### config.mk
export PLATFORM = asap7
export DESIGN_NAME = mult_seq_ft
export DESIGN_NICKNAME = d
export VERILOG_FILES = /design/src/rtl/mult_ft_pkg.sv /design/src/rtl/mult_ft_residue3.sv /design/src/rtl/mult_seq_ft.sv
export SDC_FILE = /design/constraint.sdc
export NUM_CORES = 1
export LEC_CHECK = 0
export BUFFER_PORTS_ARGS = -buffer_cell BUFx4_ASAP7_75t_R
export CORE_MARGIN = 1.2
export CORE_UTILIZATION = 54
export CORNER = TC
export DETAILED_ROUTE_END_ITERATION = 7
export HOLD_SLACK_MARGIN = 6.0
export PLACE_DENSITY = 0.77
export REMOVE_ABC_BUFFERS = 1
export SLEW_MARGIN = 0
export SYNTH_ARGS = -nofsm -noshare
export SYNTH_HDL_FRONTEND = slang
export SYNTH_SLANG_ARGS = --single-unit
### constraint.sdc
# times in ps, capacitances in fF
create_clock -name clk -period 520 [get_ports clk]
set_input_delay 104 -clock clk [delete_from_list [all_inputs] [get_ports clk]]
set_output_delay 104 -clock clk [all_outputs]
set_load 5 [all_outputs]
### src/rtl/mult_ft_pkg.sv
// Shared types and helpers for the fault-tolerant sequential multiplier:
// FSM state encoding, width helpers and a width-generic mod-3 reduction.
package mult_ft_pkg;

  typedef enum logic [2:0] {IDLE, CALC, CHECK, RETRY, DONE} state_t;

  // Widest vector mod3() reduces; narrower inputs are zero-extended.
  localparam int MOD3_MAX_W = 64;

  function automatic int unsigned idx_w(input int unsigned w);
    return (w > 1) ? $clog2(w) : 1;
  endfunction

  function automatic int unsigned acc_w(input int unsigned w);
    return 2 * w;
  endfunction

  // Bit pairs carry weights 1 and 2 because 4 == 1 (mod 3).
  function automatic logic [1:0] mod3(input logic [MOD3_MAX_W-1:0] x);
    logic [7:0] s;
    s = '0;
    for (int i = 0; i < MOD3_MAX_W; i += 2)
      s = s + 8'(x[i]) + 8'({x[i+1], 1'b0});
    return 2'(s % 8'd3);
  endfunction

endpackage

### src/rtl/mult_ft_residue3.sv
// Combinational mod-3 residue of a W-bit unsigned value.
module mult_ft_residue3
  import mult_ft_pkg::*;
#(
  parameter int W = 4
) (
  input  logic [W-1:0] x,
  output logic [1:0]   r
);

  assign r = mod3(MOD3_MAX_W'(x));

endmodule

### src/rtl/mult_seq_ft.sv
// Sequential shift-add multiplier with mod-3 residue checking, bounded
// recomputation on mismatch, valid/ready handshake and a fault-injection hook.
module mult_seq_ft
  import mult_ft_pkg::*;
#(
  parameter int WIDTH     = 4,
  parameter int MAX_RETRY = 1
) (
  input  logic               clk,
  input  logic               rst_n,
  input  logic               in_valid,
  output logic               in_ready,
  input  logic [WIDTH-1:0]   a,
  input  logic [WIDTH-1:0]   b,
  input  logic [1:0]         inj,
  output logic               out_valid,
  input  logic               out_ready,
  output logic [2*WIDTH-1:0] p,
  output logic               err,
  output logic               retried
);

  localparam int AW = acc_w(WIDTH);
  localparam int IW = idx_w(WIDTH);
  localparam int RW = idx_w(MAX_RETRY + 1);

  state_t          state, nxt;
  logic [WIDTH-1:0] a_r, b_r;
  logic [1:0]      inj_r, ra, rb, ra_c, rb_c, racc, rexp;
  logic [3:0]      rprod;
  logic [AW-1:0]   acc, acc_step;
  logic [IW-1:0]   idx;
  logic [RW-1:0]   rcnt;
  logic            last, flip, match, retry_ok;

  mult_ft_residue3 #(.W(WIDTH)) u_res_a   (.x(a),   .r(ra_c));
  mult_ft_residue3 #(.W(WIDTH)) u_res_b   (.x(b),   .r(rb_c));
  mult_ft_residue3 #(.W(AW))    u_res_acc (.x(acc), .r(racc));

  assign last     = (idx == IW'(WIDTH - 1));
  assign flip     = inj_r[1] || (inj_r[0] && (rcnt == '0));
  // The injected flip lands only on the final partial-product step.
  assign acc_step = (acc + (b_r[idx] ? (AW'(a_r) << idx) : '0)) ^ AW'(flip && last);

  assign rprod    = {2'b00, ra} * {2'b00, rb};
  assign rexp     = (rprod >= 4'd3) ? 2'(rprod - 4'd3) : rprod[1:0];
  assign match    = (racc == rexp);
  assign retry_ok = (rcnt != RW'(MAX_RETRY));

  assign in_ready  = (state == IDLE);
  assign out_valid = (state == DONE);

  always_comb begin
    nxt = state;
    case (state)
      IDLE:    if (in_valid) nxt = CALC;
      CALC:    if (last) nxt = CHECK;
      CHECK:   nxt = (match || !retry_ok) ? DONE : RETRY;
      RETRY:   nxt = CALC;
      DONE:    if (out_ready) nxt = IDLE;
      default: nxt = IDLE;
    endcase
  end

  always_ff @(posedge clk or negedge rst_n) begin
    if (!rst_n) state <= IDLE;
    else        state <= nxt;
  end

  always_ff @(posedge clk or negedge rst_n) begin
    if (!rst_n) begin
      a_r     <= '0;
      b_r     <= '0;
      inj_r   <= '0;
      ra      <= '0;
      rb      <= '0;
      acc     <= '0;
      idx     <= '0;
      rcnt    <= '0;
      p       <= '0;
      err     <= 1'b0;
      retried <= 1'b0;
    end else begin
      case (state)
        IDLE: if (in_valid) begin
          a_r     <= a;
          b_r     <= b;
          inj_r   <= inj;
          ra      <= ra_c;
          rb      <= rb_c;
          acc     <= '0;
          idx     <= '0;
          rcnt    <= '0;
          retried <= 1'b0;
        end
        CALC: begin
          acc <= acc_step;
          idx <= idx + 1'b1;
        end
        CHECK: begin
          if (!match && retry_ok) begin
            rcnt <= rcnt + 1'b1;
          end else begin
            p   <= acc;
            err <= !match;
          end
        end
        RETRY: begin
          acc     <= '0;
          idx     <= '0;
          retried <= 1'b1;
        end
        default: ;
      endcase
    end
  end

endmodule

* Word level (Yosys, flattened, before mapping) *
Index checks and enable logic that the tools add are counted.

storage, ports and cells
  output and inout port bits = 12
  flip-flop bits (word level) = 38
  word-level logic and storage cells = 82
  input bits = 14

operators by class
  div/mod/pow operators = 3
  bitwise operators = 3
  shifts and indexed selects = 1
  $lt $le $gt $ge = 2
  muxes and demuxes = 17
  add/sub/neg operators = 17
  eq/ne operators = 10
  multipliers = 1
  reductions and logical operators = 16

operators by type and width
  operator                                                            count
  adder 8 x 1 -> 8 bit                                                5
  adder 8 x 2 -> 8 bit                                                5
  remainder unit 8 x 2 -> 8 bit (second input constant)               3
  case mux 8 bit (3 select lines)                                     1
  2-to-1 mux 8 bit                                                    2
  case mux 3 bit (5 select lines)                                     1
  2-to-1 mux 3 bit                                                    4
  adder 1 x 2 -> 3 bit                                                3
  adder 8 bit                                                         1
  AND reduction 2 bit                                                 4
  << shifter 4 x 2 -> 8 bit                                           1
  XOR 8 x 1 -> 8 bit                                                  1
  equality test 3 x 2 -> 1 bit (second input constant)                2
  != test 2 bit (second input constant)                               3
  case mux 2 bit (3 select lines)                                     1
  AND reduction 3 bit                                                 2
  greater-or-equal comparator 4 x 2 -> 1 bit (second input constant)  1
  multiplier 2 x 2 -> 4 bit                                           1
  2-to-1 mux 2 bit                                                    2
  case mux 1 bit (2 select lines)                                     2
  nonzero test 2 bit                                                  2
  equality test 3 x 1 -> 1 bit (second input constant)                1
  equality test 3 bit (second input constant)                         1
  logical AND 1 bit                                                   3
  14 further kinds                                                    18

* Depth between registers and ports, before layout *
Gate-level depths: netlist of run 1.

  word-level depth = 13
  mapped depth = 15
  mapped depth without buffers = 14

* Cells and area by module *
From an unflattened synthesis of run 1, not the netlist that was laid out.

second synthesis, totals
  cells, all modules = 329
  area, all modules = 42.851 sq um

modules (own cells, without submodules)
  module                           times used  cells each  seq. area each (sq um)  area each (sq um)
  mult_seq_ft                      1           269         14.405                  37.019
  mult_ft_residue3 at u_res_acc    1           28          0.000                   3.003
  mult_ft_residue3 at u_res_a ...  2           16          0.000                   1.414

* Worst setup path before layout of run 1 *
No wires, ideal clock.

  kind = reg2reg
  start = register acc[1]
  end = register p[0]
  cell stages (with the launch flop) = 13
  setup time = 28.4 ps
  period minus slack after synthesis = 526.0 ps
  required time = 491.6 ps
  buffers on the path = 2
  setup slack = -6.0 ps
  data arrival time = 497.6 ps
  path through = DFFASRHQNx1 > FAx1 > INVx1 > FAx1 > BUFx5 > INVx1 > OA211x2 > AO21x1 > OA21x2 > XNOR2x1 > OR5x1 > BUFx6f > AOI22x1

between the ends
  cells in the longest elaborated chain, start to end = 13

ends and longest elaborated chain
  element                        line                text
  start: declaration             mult_seq_ft.sv:31   logic [AW-1:0] acc, acc_step;
  start signal: assignment       mult_seq_ft.sv:97   acc <= acc_step;
  adder 1 x 2 -> 3 bit           mult_ft_pkg.sv:23   s = s + 8'(x[i]) + 8'({x[i+1], 1'b0});
  adder 8 x 1 -> 8 bit           mult_ft_pkg.sv:23
  adder 8 x 2 -> 8 bit           mult_ft_pkg.sv:23
  adder 8 x 1 -> 8 bit           mult_ft_pkg.sv:23
  adder 8 x 2 -> 8 bit           mult_ft_pkg.sv:23
  adder 8 x 1 -> 8 bit           mult_ft_pkg.sv:23
  adder 8 x 2 -> 8 bit           mult_ft_pkg.sv:23
  remainder unit 8 x 2 -> 8 bit  mult_ft_pkg.sv:24   return 2'(s % 8'd3);
  equality test 2 bit            mult_seq_ft.sv:47   assign match = (racc == rexp);
  logical NOT 1 bit              mult_seq_ft.sv:101  if (!match && retry_ok) begin
  logical AND 1 bit              mult_seq_ft.sv:101
  inverter 1 bit (no line)       n/a
  AND reduction 2 bit (no line)  n/a
  end signal: assignment         mult_seq_ft.sv:80   p <= '0;
  end signal: assignment         mult_seq_ft.sv:104  p <= acc;
  end: declaration               mult_seq_ft.sv:18   output logic [2*WIDTH-1:0] p,

No other way between the ends.
A chain may end at the register's enable or synchronous reset.

* Worst setup path after layout of run 1 *
  start = register acc[1]
  end = register p[6]

Same word-level chain as after synthesis.

==> summary.md, run 1 <==
| Metric | Value |
|---|---|
| XOR/XNOR Fraction of Synth Area | 4.33% |
| First DRT Iteration DRCs | 36 |
| Proportion of layout cells with a drive suffix above 1 | 28.7% |
| P&R area growth vs syn | 18.2% |
| Min Hold Slack | 59.2 ps |
| Synth async-reset ratio | between 90% and 100% |
| Die Height | 10.8 um |
| Clock skew | 5.67 ps |
| Slew Viols, Final | 0 |
| Synth area leader | DFFASRHQNx1 |
| Post-route minimum period | 507 ps |
| Number of synthesized register bits | 38 |
| Hold Path Class | input port to async pin |
| Max-Cap Viols | 0 |
| Antenna Violating Nets Remaining | 0 |
| Launching element type of the critical path | flip-flop |
| IO Count | 26 |
| Placeable core area | 67.8 um^2 |
| Worst-margin pin slew | between 100 and 150 ps |
| I/O Buffers | 25 |
| CTS H-tree depth | 2 |
| Core Rows | 30 |
| Avg Cell Area, Syn | ~0.13 um^2 |
| Vias in the first global route | 2533 |
| M2 Wirelength | 221 um |
| Total CTS buffers | 5 |
| Global-route wire length before repair | ~1100 um |
| Post-CTS Resized | 0 |
| Post-route cell area | 45.4 um^2 |
| M4 WL | 61 um |
| Max Root-Sink Buffers | 2 |
| Sink Count | 38 |
| Reg clk slew, reported paths | 39 ps |
| Root Buffer | BUFx2 |
| Element type at the critical path end | flip-flop |
| Critical path class | flip-flop to flip-flop |
| Buffers & Inverters on Critical Path | 3 |
| Die X-Extent | 10.8 um |
| Syn Std Cell Area | 38.4 um^2 |
| YS warnings | 1 |
| Initial core utilization | between 50% and 60% |
| Fin crit share | 97.5% |
| Setup TNS | 0 ps |
| Final setup viols | 0 |
| Critical path cell sequence | FAx1, INVx1, FAx1, BUFx6f, XNOR2x1, AND2x2, OR4x1, OA21x2, XNOR2x1, OR5x1, BUFx3, AOI22x1 |
| Routed len/inst | 1.49 um |
| Vias | 2645 |
| Vias per inst | approximately 6.2 |
| Post-DP Area | approximately 44 um^2 |
| TritonCTS clock tree | built |
| Die ar. | 117 um^2 |
| Yosys cell types | 30 |
| Routed wl M3 | about 330 um |
| Synth top area cells | DFFASRHQNx1, AO21x1, INVx1 |
| Grt ovf | 0 |
| CP max-delay cell | FAx1 |
| Post-Route WL | between 600 and 700 um |
| Largest net degree at the start of global routing | 39 |
| Largest family of logic cells by synthesized area | compound AO/OA/AOI/OAI gates |
| Yosys top cell area share | 37.6% |
| CP arrival | 542 ps |
| Count leader, synth | INVx1 |
| Max Clk Rate | 1970 MHz |
| Slowest stage delay, CP | about 83 ps |
| Cells after Synth | 294 |
| CP Max Fanout | 9 |
| Data required, critical path | 555 ps |
| Headroom to the max-slew limit | between 50% and 60% |
| Simple-gate share of the synthesized area | 21.9% |
| Delay-heaviest family, CP | adder cells |
| Post-synthesis compound-gate area fraction | 23.0% |
| Residual DRC | 0 |
| Adder-cell share of the synthesized area | 4.60% |
| Seq/Total Area, Yosys | a little under two fifths |
| Fin. Hold Viols | 0 |
| Antenna Cells | 0 |
| First drt pass iteration count | 4 |
| Worst-Skew Late Latency | 55 ps |
| Commonest cells post-synth | INVx1, DFFASRHQNx1, AO21x1, AND2x2, NOR2x1 |
| Main synth FF type | DFFASRHQNx1 |
| Final #Nets | between 300 and 400 |
| HPWL after DPL | 509 um |
| Gpl congestion | roughly 0.56 |
| Status | finished, final reports clean |
| Total track usage | 7.26% |
layer usage:
layer  vias to the layer above  track usage [%]  share of wire [%]
M7                           -                0                  0
M4                          12             2.08                9.6
M5                           0             1.79                2.7
M1                        1058                -                  -
M2                        1443             15.4                 35
M6                           0                0                  0
M3                         132             15.8                 53
stage by stage:
step | setup WS [ps] | std cells | util (%)
6_report | 13.2 | 426 | 66.9
3_5_place_dp | -13.5 | 414 | 65.2
5_1_grt | -2.31 | 426 | 66.9
4_1_cts | 9.64 | 424 | 66.6
3_3_place_gp | -3.71 | 414 | 65.2
2_1_floorplan | -114 | 316 | -
what timing repair did:
item                                    4_1_cts  5_1_grt
hold buffers                                  0        0
hold endpoints to repair                      0        0
setup buffers                                 2        2
endpoints found under the setup margin        9        8
pin swaps                                     1        1
area by class of cell:
cell class	instances	area [um^2]
fillers	398	22.4
multi-input cells	195	20.6
flip-flops and latches	38	14.4
repair buffers	42	4.10
inverters	45	1.97
well taps	60	1.75
tie cells	38	1.66
clock buffers	7	0.744
clock inverters	1	0.0875
cell usage in the layout, fill, tap and decap left out, types with 2 or more instances in the layout:
cell type / instances
INVx1: 45
DFFASRHQNx1: 38
TIEHIx1: 38
AO21x1: 32
BUFx4: 25
AND2x2: 21
NOR2x1: 20
OR3x1: 16
BUFx3: 16
AND3x1: 13
NAND2x1: 12
OA21x2: 12
OAI21x1: 11
OA211x2: 9
AOI22x1: 9
FAx1: 8
OR2x2: 5
BUFx2: 5
XNOR2x1: 4
AO22x1: 4
OR4x1: 3
XNOR2x2: 3
XOR2x2: 3
AO32x1: 3
AND4x1: 2
OAI22x1: 2
sequential cells by signal, summed over array words and instances, names as in the netlist, 2 cells and up:
register and count:
ra 2, rb 2, state 3, b_r 4, idx 2, acc 8
a_r 4, inj_r 2, p 8
worst register-to-register path: stages (launching register included):
cell and delay, ps:
DFFASRHQNx1 75, FAx1 55, INVx1 20, FAx1 83, BUFx6f 31, XNOR2x1 23, AND2x2 20, OR4x1 34
OA21x2 21, XNOR2x1 25, OR5x1 48, BUFx3 31, AOI22x1 20
cells by family (layout without fill, tap and decap cells):
| group | Yosys count | after routing |
|---|---|---|
| and+or+nand+nor | 94 | 94 |
| AOI/OAI and AO/OA | 82 | 82 |
| buffers and inverters | 60 | 95 |
| DFF | 38 | 38 |
| xor gates and xnor gates | 10 | 10 |
| adders and majority gates | 9 | 9 |
| other | 1 | 38 |
final timing paths:
kind	start	slack [ps]	end	cells after the start
setup reg to reg	acc[1]$_DFFE_PN0P_	13	p[6]$_DFFE_PN0P_	12
min in group clk	inj[1]	70	inj_r[1]$_DFFE_PN0P_	2
hold reg to reg	p[5]$_DFFE_PN0P_	71	p[5]$_DFFE_PN0P_	2
setup / recovery	acc[1]$_DFFE_PN0P_	13	p[6]$_DFFE_PN0P_	12
max in group asynchronous	rst_n	432	b_r[0]$_DFFE_PN0P_	1
hold / removal	rst_n	59	retried$_DFFE_PN0P_	1
Power of run 1 is left out: the tool's default activity adds up to more than one toggle a clock period on the data nets, which glitch-free logic cannot reach.
==> inputs of run 2 (changes only) <==
--- a/config.mk
+++ b/config.mk
@@ -8,9 +8,9 @@
 export BUFFER_PORTS_ARGS = -buffer_cell BUFx4_ASAP7_75t_R
 export CORE_MARGIN = 1.2
-export CORE_UTILIZATION = 54
+export CORE_UTILIZATION = 55
 export CORNER = TC
 export DETAILED_ROUTE_END_ITERATION = 7
 export HOLD_SLACK_MARGIN = 6.0
-export PLACE_DENSITY = 0.77
+export PLACE_DENSITY = 0.75
 export REMOVE_ABC_BUFFERS = 1
 export SLEW_MARGIN = 0
==> constraint.sdc (replaced) <==
# times in ps, capacitances in fF
create_clock -name clk -period 630 [get_ports clk]
set_input_delay 126 -clock clk [delete_from_list [all_inputs] [get_ports clk]]
set_output_delay 126 -clock clk [all_outputs]
set_load 1 [all_outputs]
==> run 2 against run 1 <==
Effect of this change:
- critical path depth decreased by 1
- core utilization shrank 1.1 points
- clock skew is 0.18 ps higher
- global-route usage up 0.24 points
- register-to-register slack improved by 36 ps
- non-clock buffer count down 14
- sequential share of layout area rose by 0.94 points
- via count grew 1.6%
- largest cell class unchanged
==> summary.md, run 2 (synthesis results as in run 1) <==
| Metric | Value |
|---|---|
| Antenna Violating Nets Remaining | 0 |
| Reg clk slew, reported paths | 35 ps |
| Vias | approximately 2700 |
| CP Max Fanout | 9 |
| Global-route wire length before repair | between 1000 and 1500 um |
| Post-CTS Resized | 0 |
| Hold_buf cts | 0 |
| Register area | ~14 um^2 |
| Die ar. | 116 um^2 |
| Critical path cell sequence | FAx1, INVx1, FAx1, BUFx3, XNOR2x1, AND2x2, OR4x1, OA21x2, XNOR2x1, OR5x1, AOI22x1 |
| Filler cell count | 402 |
| Total CTS buffers | 5 |
| First drt pass iteration count | 2 |
| Launching element type of the critical path | flip-flop |
| Vias per inst | 6.52 |
| Max-Cap Viols | 0 |
| Residual DRC | 0 |
| Worst-Skew Late Latency | approximately 54 ps |
| CP arrival | 613 ps |
| Die Height | 10.8 um |
| Worst-margin pin slew | 246 ps |
| Critical path class | flip-flop to flip-flop |
| Initial core utilization | 57.3% |
| First DRT Iteration DRCs | 57 |
| Unrepaired setup endpoints after global routing | no |
| CTS H-tree depth | 2 |
| Grt ovf | 0 |
| Non-Filler Instances | 412 |
| Largest net degree at the start of global routing | 39 |
| Placeable core area | 66.9 um^2 |
| Placed cells | 404 |
| Post-Route WL | 659 um |
| Proportion of layout cells with a drive suffix above 1 | 25.9% |
| Fin crit share | 92.2% |
| Status | finished, final reports clean |
| Root Buffer | BUFx2 |
| Final #Nets | between 300 and 400 |
| Hold Path Class | flip-flop to flip-flop |
| Gpl congestion | 0.535 |
| Area of the multi-input gates | slightly above 20 um^2 |
| Biggest regs | acc (8), p (8) |
| Post-route minimum period | 581 ps |
| P&R area growth vs syn | 14.9% |
| IO Count | 26 |
| Vias in the first global route | roughly 2500 |
| Antenna Cells | 0 |
| Total track usage | under 10% |
| I/O Buffers | 25 |
| Fin. Hold Viols | 0 |
| Clock skew | 5.85 ps |
| Element type at the critical path end | flip-flop |
| Slowest stage delay, CP | 90 ps |
| Die X-Extent | 10.8 um |
| Routed len/inst | 1.60 um |
| TritonCTS clock tree | built |
| Slew Viols, Final | 0 |
| HPWL after DPL | 506 um |
| Headroom to the max-slew limit | 23.2% |
| Data required, critical path | between 600 and 700 ps |
| Commonest cells after routing, fill and taps aside | INVx1, DFFASRHQNx1, TIEHIx1 |
| Max Clk Rate | between 1500 and 2000 MHz |
| Sink Count | 38 |
| Max Root-Sink Buffers | 2 |
| Final setup viols | 0 |
| Post-CTS setup buffer count | 0 |
| Commonest non-fill, non-tap cell in the layout | INVx1 |
| Core Rows | 30 |
| CP max-delay cell | OR5x1 |
[run 2: metrics by stage]
stage	hold slack, ps	setup slack [ps]	util [%]	TNS, ps	instance area [um^2]
floorplan	67.1	-4.37	-	-18.9	38.7
global placement	72.4	66.7	64.6	0	43.2
detailed placement	72.7	55.9	64.6	0	43.2
CTS	71.0	49.1	65.8	0	44.1
global route	74.0	28.4	65.8	0	44.1
finish	70.3	49.0	65.8	0	44.1
[run 2: worst max-delay path, delay by kind of cell (launching register included)]
kind / cells / cell delay [ps]
simple gates: 3 / 153
xor+xnor: 2 / 49
buf+inv: 2 / 54
fa+ha+maj: 2 / 167
compound gates: 2 / 48
flops: 1 / 88
[run 2: metal layers]
metal | vias up | wire length [um] | global-route usage (%)
M7 | - | 0 | 0
M5 | 0 | 12 | 1.78
M1 | 1029 | - | -
M3 | 113 | 341 | 16.2
M4 | 12 | 57 | 2.50
M6 | 0 | 0 | 0
M2 | 1534 | 248 | 15.9
[run 2: path summary, 6_finish.rpt]
kind,startpoint,end,slack (ps),cells after the start
worst max-delay path,acc[1]$_DFFE_PN0P_,p[6]$_DFFE_PN0P_,49,11
worst max register to register,acc[1]$_DFFE_PN0P_,p[6]$_DFFE_PN0P_,49,11
min in group asynchronous,rst_n,state[2]$_DFFE_PN0P_,82,1
worst min register to register,acc[4]$_DFFE_PN0P_,acc[4]$_DFFE_PN0P_,70,1
worst min-delay path,acc[4]$_DFFE_PN0P_,acc[4]$_DFFE_PN0P_,70,1
max in group asynchronous,rst_n,b_r[0]$_DFFE_PN0P_,519,1
[run 2: layout make-up]
| type | count | share of cell area [%] |
|---|---|---|
| Clock buffer | 8 | 1.85 |
| Multi-Input combinational cell | 195 | 46.9 |
| Sequential cell | 38 | 32.7 |
| Tap cell | 60 | 3.97 |
| Inverter | 45 | 4.47 |
| Tie cell | 38 | 3.77 |
| Timing Repair Buffer | 28 | 6.39 |
Power of run 2 is left out for the same reason.
==> inputs of run 3 (changes only) <==
- CORE_ASPECT_RATIO: not set -> 0.5
==> run 3 against run 2 <==
Effect of this change:
- worst setup slack improved by 4.4 ps
- core utilization fell by 0.094 points
- critical path depth did not move
- sequential share of layout area rose by 0.28 points
- highest routed layer unchanged
- non-clock buffer count did not move
==> summary.md, run 3 (synthesis results as in run 1) <==
| Metric | Value |
|---|---|
| Grt ovf | 0 |
| IO Count | 26 |
| Proportion of layout cells with a drive suffix above 1 | 25.9% |
| Total CTS buffers | 5 |
| First drt pass iteration count | 3 |
| CTS H-tree depth | 2 |
| Antenna Cells | 0 |
| Hold Path Class | flip-flop to flip-flop |
| Critical path cell sequence | FAx1, INVx1, FAx1, BUFx3, XNOR2x1, AND2x2, OR4x1, OA21x2, XNOR2x1, OR5x1, AOI22x1 |
| Die X-Extent | about 14 um |
| Status | finished, final reports clean |
| Initial core utilization | 57.7% |
| Max Clk Rate | 1730 MHz |
| Hold_buf cts | 0 |
| Min Hold Slack | about 73 ps |
| M4 WL | 65 um |
| Post-CTS Resized | 0 |
| Post-CTS setup buffer count | 0 |
| Die Height | 8.31 um |
| Slack of the worst reg-to-reg path | 53 ps |
| Largest net degree at the start of global routing | 39 |
| Antenna Violating Nets Remaining | 0 |
| Worst-margin pin slew | ~240 ps |
| Post-Route WL | slightly below 700 um |
| Core Rows | 21 |
| Die ar. | 118 um^2 |
| I/O Buffers | 25 |
| Commonest cells after routing, fill and taps aside | INVx1, DFFASRHQNx1, TIEHIx1 |
| Unrepaired setup endpoints after global routing | no |
| First DRT Iteration DRCs | between 60 and 70 |
| P&R area growth vs syn | 13.9% |
| Worst-Skew Late Latency | 56 ps |
| Routed wl M3 | 333 um |
| Max-Cap Viols | 0 |
| Post-route minimum period | 577 ps |
| Gpl congestion | 0.553 |
| Headroom to the max-slew limit | 25.7% |
| Vias in the first global route | about 2500 |
| Delay-heaviest family, CP | adder cells |
| Final setup viols | 0 |
| Launching element type of the critical path | flip-flop |
| Root Buffer | BUFx4 |
| Routed len/inst | 1.73 um |
| TritonCTS clock tree | built |
| Slowest stage delay, CP | roughly 90 ps |
| CP arrival | 612 ps |
| Fin crit share | 91.5% |
| Vias per inst | 6.74 |
| Residual DRC | 0 |
| HPWL after DPL | 525 um |
| Max Root-Sink Buffers | 2 |
| Filler cell count | 373 |
| Clock skew | 3.74 ps |
| Fin. Hold Viols | 0 |
| Final #Nets | 373 |
| Global-route wire length before repair | 1130 um |
| Vias | 2656 |
| Sink Count | 38 |
| Register area | 14.4 um^2 |
| Buffers & Inverters on Critical Path | 2 |
| Placeable core area | 66.4 um^2 |
| Data required, critical path | approximately 670 ps |
| Commonest non-fill, non-tap cell in the layout | INVx1 |
| Slew Viols, Final | 0 |
| Critical path class | flip-flop to flip-flop |
| Total track usage | 7.45% |
| M2 Wirelength | 264 um |
| CP Max Fanout | 9 |
| CP max-delay cell | OR5x1 |
| Reg clk slew, reported paths | 24 ps |
| Area of the multi-input gates | 20.6 um^2 |
| Element type at the critical path end | flip-flop |
| Biggest regs | acc (8), p (8) |
==> run 3: metal layers <==
layer	up-vias	track usage, %	share of wire (%)
M1	1030	-	-
M2	1473	17.7	39
M3	137	14.8	49
M4	16	2.05	9.6
M5	0	1.87	2.5
M6	0	0	0
M7	-	0	0
==> run 3: stage by stage <==
step                      cell area, um^2  utilization, %  instances  worst slack [ps]  setup TNS [ps]
final                                43.7            65.7        394              53.4               0
after global routing                 43.7            65.7        394              32.7               0
after CTS                            43.7            65.7        394              54.8               0
after detailed placement             42.7            64.3        386              58.8               0
after global placement               42.7            64.3        386              70.0               0
after floorplan                      38.7               -        316             -4.37           -18.9
==> run 3: final cells by class <==
cell class / count / share of cell area (%)
Tie cell: 38 / 3.81
Tap cell: 42 / 2.80
Timing Repair Buffer: 28 / 6.44
Inverter: 45 / 4.51
Sequential cell: 38 / 33.0
Clock buffer: 8 / 2.20
Multi-Input combinational cell: 195 / 47.3
==> run 3: worst paths after layout <==
path / from / endpoint / cells after the start
max: acc[1]$_DFFE_PN0P_ / p[6]$_DFFE_PN0P_ / 11
min: p[0]$_DFFE_PN0P_ / p[0]$_DFFE_PN0P_ / 2
max reg2reg: acc[1]$_DFFE_PN0P_ / p[6]$_DFFE_PN0P_ / 11
min reg2reg: p[0]$_DFFE_PN0P_ / p[0]$_DFFE_PN0P_ / 2
max in group asynchronous: rst_n / acc[6]$_DFFE_PN0P_ / 1
min in group asynchronous: rst_n / state[1]$_DFFE_PN0P_ / 1
==> run 3: worst reg2reg max path, delay by kind of cell (launching register included) <==
kind | cells | stage delay, ps
buffers and inverters | 2 | 53
AOI/OAI and AO/OA | 2 | 49
and+or+nand+nor | 3 | 152
DFF | 1 | 85
xor gates and xnor gates | 2 | 50
adders and majority gates | 2 | 166
Power of run 3 is left out for the same reason.
